File: src/rtl/dense_layer_ctrl.sv
// dense_layer_ctrl: sequences one dense-layer pass (clear, feed, drain, load,
// serialize, wait for activation) with a one-deep pending request, abort and
// a watchdog over the serializer/activation phases. All outputs are flops.
module dense_layer_ctrl #(
    parameter int unsigned IN_LEN   = 400,
    parameter int unsigned AW       = 9,
    parameter int unsigned RD_LAT   = 1,
    parameter int unsigned PIPE_LAT = 2,
    parameter int unsigned TIMEOUT  = 1024
) (
    input  logic          clk,
    input  logic          rst,
    input  logic          start,
    input  logic          abort,
    output logic          busy,
    output logic          mac_clr,
    output logic          feat_rd_en,
    output logic [AW-1:0] feat_addr,
    output logic          mac_en,
    output logic          mac_load,
    output logic          ser_ena,
    input  logic          ser_frame_end,
    input  logic          act_done,
    output logic          done,
    output logic          err,
    output logic          err_sticky
);

    // Shared cycle counter: drain length and watchdog; headroom above TIMEOUT.
    localparam int unsigned CW = $clog2(TIMEOUT + 8);

    typedef enum logic [2:0] {
        S_IDLE,
        S_CLR,
        S_FEED,
        S_DRAIN,
        S_LOAD,
        S_SER,
        S_WAIT_ACT,
        S_DONE
    } state_t;

    state_t          r_state;
    state_t          w_state_nxt;
    logic            r_pend;
    logic            w_pend_nxt;
    logic [CW-1:0]   r_cnt;
    logic [CW-1:0]   w_cnt_nxt;
    logic [AW-1:0]   w_addr_nxt;
    logic            w_err_nxt;
    logic            w_sticky_nxt;
    logic            w_wd_exp;
    logic            w_rd_nxt;
    logic [RD_LAT:0] r_rd_pipe;

    // State, pending flag and counter registers.
    always_ff @(posedge clk or posedge rst) begin
        if (rst) begin
            r_state <= S_IDLE;
            r_pend  <= 1'b0;
            r_cnt   <= '0;
        end else begin
            r_state <= w_state_nxt;
            r_pend  <= w_pend_nxt;
            r_cnt   <= w_cnt_nxt;
        end
    end

    // Next-state, pending, counter and next-output decode.
    always_comb begin
        w_state_nxt  = r_state;
        w_pend_nxt   = r_pend;
        w_cnt_nxt    = r_cnt;
        w_addr_nxt   = '0;
        w_err_nxt    = 1'b0;
        w_sticky_nxt = err_sticky;
        w_wd_exp     = (r_cnt >= CW'(TIMEOUT - 1));

        if (start && (r_state != S_IDLE)) begin
            w_pend_nxt = 1'b1;
        end

        case (r_state)
            S_IDLE: begin
                if (start) begin
                    w_state_nxt  = S_CLR;
                    w_sticky_nxt = 1'b0;
                end
            end
            S_CLR: begin
                w_state_nxt = S_FEED;
            end
            S_FEED: begin
                if (feat_addr == AW'(IN_LEN - 1)) begin
                    w_state_nxt = (PIPE_LAT == 0) ? S_LOAD : S_DRAIN;
                    w_cnt_nxt   = '0;
                end else begin
                    w_addr_nxt = feat_addr + AW'(1);
                end
            end
            S_DRAIN: begin
                if (r_cnt == CW'(PIPE_LAT - 1)) begin
                    w_state_nxt = S_LOAD;
                end else begin
                    w_cnt_nxt = r_cnt + CW'(1);
                end
            end
            S_LOAD: begin
                w_state_nxt = S_SER;
                w_cnt_nxt   = '0;
            end
            S_SER: begin
                w_cnt_nxt = r_cnt + CW'(1);
                if (ser_frame_end) begin
                    w_state_nxt = S_WAIT_ACT;
                end else if (w_wd_exp) begin
                    w_state_nxt  = S_IDLE;
                    w_cnt_nxt    = '0;
                    w_err_nxt    = 1'b1;
                    w_sticky_nxt = 1'b1;
                    w_pend_nxt   = 1'b0;
                end
            end
            S_WAIT_ACT: begin
                w_cnt_nxt = r_cnt + CW'(1);
                if (act_done) begin
                    w_state_nxt = S_DONE;
                    w_cnt_nxt   = '0;
                end else if (w_wd_exp) begin
                    w_state_nxt  = S_IDLE;
                    w_cnt_nxt    = '0;
                    w_err_nxt    = 1'b1;
                    w_sticky_nxt = 1'b1;
                    w_pend_nxt   = 1'b0;
                end
            end
            S_DONE: begin
                // A start arriving in DONE is queued and consumed right away.
                w_state_nxt = (r_pend || start) ? S_CLR : S_IDLE;
                w_pend_nxt  = 1'b0;
            end
            default: begin
                w_state_nxt = S_IDLE;
            end
        endcase

        if (abort) begin
            w_state_nxt  = S_IDLE;
            w_pend_nxt   = 1'b0;
            w_cnt_nxt    = '0;
            w_addr_nxt   = '0;
            w_err_nxt    = 1'b0;
            w_sticky_nxt = err_sticky;
        end

        w_rd_nxt = (w_state_nxt == S_FEED);
    end

    // Registered outputs derived from the next state.
    always_ff @(posedge clk or posedge rst) begin
        if (rst) begin
            busy       <= 1'b0;
            mac_clr    <= 1'b0;
            feat_addr  <= '0;
            mac_load   <= 1'b0;
            ser_ena    <= 1'b0;
            done       <= 1'b0;
            err        <= 1'b0;
            err_sticky <= 1'b0;
        end else begin
            busy       <= (w_state_nxt != S_IDLE);
            mac_clr    <= (w_state_nxt == S_CLR);
            feat_addr  <= w_addr_nxt;
            mac_load   <= (w_state_nxt == S_LOAD);
            ser_ena    <= (w_state_nxt == S_SER) && (r_state != S_SER);
            done       <= (w_state_nxt == S_DONE);
            err        <= w_err_nxt;
            err_sticky <= w_sticky_nxt;
        end
    end

    // Read-enable flop followed by RD_LAT delay stages to align mac_en.
    generate
        if (RD_LAT == 0) begin : g_no_lat
            always_ff @(posedge clk or posedge rst) begin
                if (rst) begin
                    r_rd_pipe <= '0;
                end else begin
                    r_rd_pipe <= w_rd_nxt;
                end
            end
        end else begin : g_lat
            always_ff @(posedge clk or posedge rst) begin
                if (rst) begin
                    r_rd_pipe <= '0;
                end else if (abort) begin
                    r_rd_pipe <= '0;
                end else begin
                    r_rd_pipe <= {r_rd_pipe[RD_LAT-1:0], w_rd_nxt};
                end
            end
        end
    endgenerate

    assign feat_rd_en = r_rd_pipe[0];
    assign mac_en     = r_rd_pipe[RD_LAT];

endmodule

File: config.mk
export PLATFORM = asap7
export DESIGN_NAME = dense_layer_ctrl
export DESIGN_NICKNAME = d
export VERILOG_FILES = /design/src/rtl/dense_layer_ctrl.sv
export SDC_FILE = /design/constraint.sdc
export NUM_CORES = 1
export LEC_CHECK = 0
export ABC_AREA = 1
export BUFFER_PORTS_ARGS = -buffer_cell BUFx3_ASAP7_75t_R
export CAP_MARGIN = 20
export CORE_MARGIN = 1
export CORE_UTILIZATION = 30
export CORNER = TC
export DETAILED_ROUTE_END_ITERATION = 7
export PLACE_DENSITY = 0.45
export SETUP_SLACK_MARGIN = 20.0
export SLEW_MARGIN = 20
export SYNTH_ARGS = -nofsm -noshare
export SYNTH_HDL_FRONTEND = slang
export SYNTH_SLANG_ARGS = --single-unit
File: constraint.sdc
# times in ps, capacitances in fF
create_clock -name clk -period 640 [get_ports clk]
set_clock_uncertainty 10 [all_clocks]
set_input_delay 128 -clock clk [delete_from_list [all_inputs] [get_ports clk]]
set_output_delay 128 -clock clk [all_outputs]
set_load 2 [all_outputs]
==> run summary, run 1 <==
Worst Hold End - r_rd_pipe[1]
PostCTS Resize Cnt - 0
cell area after synthesis - 30.5 um2
CP most frequent cell - OAI21x1
worst hold slack - 46.7 ps
CTS Hold Buffers Added - 0
Startpoint Class - flip-flop
post-synth cell types - 27
Worst-Skew Late Latency - 52 ps
Initial Util - 30.4%
final hold vios - 0
combinational power share - 21.1%
Detail Placement HPWL - 408 um
TNS Setup - 0 ps
Worst EP required - 663 ps
nets - 296
syn_area_per_cell - 0.132 um2
Switch Pwr - 0.0380 mW
drt initial violations - 67
FF-to-FF path depth - 8
Sw Share - 36.1%
TritonCTS buffer count - 5
Flop pwr share - 37.2%
Clock Root Buffer - BUFx2
Peak supply drop - 0.877 mV
top cell type's share of synthesized area - 41.0%
WL/cell - 1.46 um
Int Power - 0.0674 mW
max_cap viols - 0
GPL Wtd Cong - 0.501
WP depth - 8
share of cells above drive strength 1 - 23.0%
endpoints failing setup - 0
crit-path cells - NOR2x2, NAND2x2, NOR2x2, AOI21x1, OAI21x1, AOI21x1, OAI21x1, OAI21x1
Crit Path Max Fanout - 10
number of global-route vias before repair - 1901
Seq/Total Area, Yosys - 41.0%
total number of vias - 1923
ANT cells - 0
total power per unit cell area - 2880 nW/um2
post-synthesis cell count - 231
Clock power frac - 41.7%
post-CTS setup buffer count - 0
clk buf depth - 2
Slew HR - 64.3%
Die Span Y - 12.1 um
die width - 12.1 um
DR vias/cell - 5.27
port bufs - 23
Post-synth top cells - INVx1 (39), DFFASRHQNx1 (33), NAND2x1 (33)
CTS clk-pin slew, worst paths - 32 ps
DRT Wirelength - 532 um
# IOs - 24
fmax - 2810 MHz
grt ovf - 0
CP Buf/Inv Count - 0
Hold WC Path Type - reg -> reg
leading register cell type out of synthesis - DFFASRHQNx1
Tot GR Track Use - 4.83%
die area - 146 um2
Final period util - 55.6%
Tmin final - 356 ps
Crit path max-delay family - compound AO/OA/AOI/OAI gates
CP Capture Type - flip-flop
RR Startpoint - r_cnt[0]
Core Region - 100 um2
most frequent cell after synthesis - INVx1
Setup CP Type - reg -> reg
Worst-Margin Slew - 114 ps
Synth area leader - DFFASRHQNx1
clk sinks - 33
#FFs+latches synth - 33
Critical R2R Capture - r_cnt[1]
H-Tree Depth - 2
first-pass GRT wire length - 913 um
1st-pass router iterations - 3
max incr delay on CP - 87 ps
Reg2Reg Setup Slack - 284 ps
RSZ-0062 raised after global routing - false
Synth async-reset ratio - 100%
leakage - 27.2 nW
num rows - 37
Slew Limit Fails - 0
DR DRC count - 0
ranking of synthesized cells by area - DFFASRHQNx1 (41%), NAND2x1 (9.5%), NOR2x1 (7.7%), OAI21x1 (6.5%), INVx1 (5.6%)
layout overhead on the synthesized area - 20.1%
largest net degree at the start of global routing - 34
Routed Antenna Nets - 0
worst hold start - r_rd_pipe[0]
synth warn - 1
slowest CP cell - DFFASRHQNx1
Hold Crit Depth - 1
worst endpoint data arrival time - 379 ps
CTS tree - built
status - completed
## worst max path at each step
| stage | from | slack, ps | endpoint |
|---|---|---|---|
| floorplan | abort | 304 | r_cnt[7] |
| global placement | r_cnt[0] | 284 | r_cnt[1] |
| detailed placement | r_cnt[0] | 281 | r_cnt[1] |
| CTS | r_cnt[0] | 278 | r_cnt[1] |
| global route | r_cnt[0] | 262 | r_cnt[1] |
| finish | r_cnt[0] | 284 | r_cnt[1] |
## stage by stage
stage	setup WS [ps]	util, %	area, um2	power (mW)	std cells
floorplan	304	-	31.9	0.0582	263
global placement	284	35.6	35.8	0.0630	357
detailed placement	281	35.6	35.8	0.0630	357
CTS	278	36.5	36.6	0.107	365
global route	262	36.5	36.6	0.110	365
finish	284	36.5	36.6	0.105	365
## cell usage in the layout (no fill, tap or decap), types with 2 or more instances in the layout
| cell | n |
|---|---|
| INVx4 | 2 |
| BUFx2 | 6 |
| BUFx10 | 2 |
| DFFASRHQNx1 | 33 |
| NAND2x2 | 5 |
| NOR2x2 | 3 |
| XNOR2x2 | 3 |
| OR3x1 | 3 |
| BUFx3 | 24 |
| NAND3x1 | 3 |
| NOR2x1 | 27 |
| TIEHIx1 | 33 |
| OA21x2 | 2 |
| AND2x2 | 10 |
| OAI21x1 | 17 |
| AOI21x1 | 9 |
| OR4x2 | 2 |
| AND3x1 | 15 |
| NAND2x1 | 33 |
| XOR2x2 | 4 |
| INVx2 | 3 |
| AO21x1 | 9 |
| INVx1 | 39 |
## per-layer routing
metal	vias up	global-route usage (%)	wire length, um	part of all wire (%)
M1	795	-	-	-
M2	1055	11.0	235	44
M3	53	9.61	256	48
M4	20	1.51	25	4.7
M5	0	1.45	16	3.0
M6	0	0	0	0
M7	-	0	0	0
## layout make-up
class	count	area, um2
fillers	529	63.7
inverters	44	2.06
repair buffers	24	2.10
flip-flops and latches	33	12.5
tie cells	33	1.44
well taps	74	2.16
clock buffers	8	0.846
multi-input cells	149	15.5
## power by group through the flow
| stage | combinational (mW) | clock [mW] | sequential [mW] |
|---|---|---|---|
| after floorplan | 0.0178 | 0 | 0.0404 |
| after global placement | 0.0225 | 0 | 0.0405 |
| after detailed placement | 0.0225 | 0 | 0.0405 |
| after CTS | 0.0226 | 0.0453 | 0.0392 |
| after global routing | 0.0239 | 0.0472 | 0.0393 |
| final | 0.0222 | 0.0440 | 0.0392 |
## flip-flops by register name, summed over array words and instances (netlist names)
signal	cells
feat_addr	9
r_state	3
done	1
r_pend	1
r_rd_pipe	2
busy	1
ser_ena	1
mac_clr	1
err_sticky	1
err	1
r_cnt	11
mac_load	1
## kinds of logic (layout without fill, tap and decap cells)
kind of cell	count (synthesis)	after routing	synth area share, %
flops	33	33	41.0
other cells	1	33	0.143
simple gates	103	103	32.9
xor+xnor	7	7	3.68
compound gates	39	39	14.3
buf+inv	48	76	7.99
No activity file was read; power rests on OpenSTA's default activity.
==> inputs of run 2 (changes only) <==
- PLACE_DENSITY: 0.45 -> 0.47
- clock period: 640 -> 290 ps (I/O delays scaled with it)
==> run 2 against run 1 <==
The run now ends with setup timing unresolved; global-route usage rose by 0.13 points; hold slack got worse by 38 ps; sequential cell count stayed put; cell area increased by 22%; clock-buffer cell count unchanged; cell count increased by 20%; die area did not move; sequential power is 120% higher; sequential share of layout area decreased by 6.1 points; largest power group unchanged.
==> run summary, run 2 (synthesis gave the netlist of run 1 again) <==
Worst-Margin Slew - 104 ps
endpoints failing setup - 6
DR DRC count - 0
Peak supply drop - 2.13 mV
Final period util - 102%
Startpoint Class - flip-flop
nets - 368
total number of vias - 2245
Largest register FFs - 11
ANT cells - 0
number of global-route vias before repair - 2143
Storage cell area - 12.5 um2
worst endpoint data arrival time - 321 ps
Place WS - -11.5 ps
PnR worst setup slack - -5.87 ps
RSZ-0062 raised after global routing - true
post-layout util - 44.4%
largest net degree at the start of global routing - 34
most frequent cells in the layout - BUFx3 (90), INVx1 (37), DFFASRHQNx1 (33), TIEHIx1 (33), NOR2x1 (24)
Setup CP Type - reg -> reg
fmax - 3380 MHz
Initial Util - 30.4%
Clock Root Buffer - BUFx2
Tmin final - 296 ps
status - complete, but fails checks
Hold WC Path Type - in -> reg
first-pass GRT wire length - 953 um
Tot GR Track Use - 4.95%
total power - 0.258 mW
Crit Path Max Fanout - 4
Routed Antenna Nets - 0
CTS clk-pin slew, worst paths - 32 ps
CP Capture Type - flip-flop
TritonCTS buffer count - 5
Slew HR - 67.5%
Core Region - 100 um2
total power per unit cell area - 5800 nW/um2
final hold vios - 0
clk buf depth - 2
CTS Hold Buffers Added - 0
Detail Placement HPWL - 432 um
# IOs - 24
DR vias/cell - 5.14
die area - 146 um2
drt initial violations - 14
most common cell after layout, fill and taps aside - BUFx3
Top Registers - r_cnt: 11 flops, feat_addr: 9 flops, r_state: 3 flops
DRT Wirelength - 569 um
Worst-Skew Late Latency - 52 ps
layout overhead on the synthesized area - 46.2%
Die Span Y - 12.1 um
multi-input combinational cell area - 16.7 um2
clk sinks - 33
1st-pass router iterations - 2
H-Tree Depth - 2
max_cap viols - 0
Slew Limit Fails - 0
num rows - 37
WL/cell - 1.30 um
fillcell total - 567
Worst EP required - 315 ps
GPL Wtd Cong - 0.513
CTS tree - built
violated checks - setup timing
leakage - 43.3 nW
port bufs - 23
share of cells above drive strength 1 - 44.4%
grt ovf - 0
die width - 12.1 um
most flop-heavy register - r_cnt
## run 2: worst paths after layout
kind | from | to | slack, ps | cells after the start
setup / recovery | r_cnt[5] | busy | -6 | 10
hold reg to reg | r_rd_pipe[0] | r_rd_pipe[1] | 48 | 1
max in group asynchronous | rst | ser_ena | 213 | 3
hold / removal | abort | r_rd_pipe[1] | 8 | 2
min in group asynchronous | rst | r_cnt[0] | 27 | 3
setup reg to reg | r_cnt[5] | busy | -6 | 10
## run 2: layout make-up
| cell class | instances | area share (%) |
|---|---|---|
| tie cells | 33 | 3.24 |
| repair buffers | 95 | 19.3 |
| multi-input cells | 149 | 37.5 |
| flip-flops and latches | 33 | 28.1 |
| inverters | 44 | 4.81 |
| repair inverters | 1 | 0.229 |
| well taps | 74 | 4.84 |
| clock buffers | 8 | 2.06 |
## run 2: what timing repair did
action / in CTS / in global routing
pin swaps: 17 / 28
setup buffers: 11 / 15
cloned: 1 / 0
setup endpoints to repair: 26 / 27
resized for setup: 7 / 20
hold endpoints to repair: 0 / 0
## run 2: power by group
part	internal, mW	switching [mW]
logic	0.0315	0.0404
registers	0.0828	0.00285
clock network	0.0549	0.0460
total	0.169	0.0893
## run 2: routing by layer
layer	vias up	GRT usage, %	routed length, um
M7	-	0	0
M6	0	0	0
M5	0	1.51	14
M4	18	1.59	29
M3	62	9.45	276
M2	1226	11.8	248
M1	939	-	-
## run 2: through the flow
stage	setup TNS (ps)	instances	area [um2]	hold WS [ps]
2_1_floorplan	-410	263	32.4	47.2
3_3_place_gp	-73.6	402	40.2	47.7
3_5_place_dp	-84.9	402	40.2	49.2
4_1_cts	-69.6	422	42.5	6.94
5_1_grt	-207	437	44.6	4.05
6_report	-18.9	437	44.6	8.47
## run 2: worst max-delay path, stage by stage, from the launching register on
cell         delay (ps)
DFFASRHQNx1          72
NOR2x1               23
NAND2x1              24
NOR2x2               15
AOI21x1              26
AOI21x1              28
NAND2x2              25
NAND2x2              18
INVx4                11
NOR2x2               12
NAND2x2              12
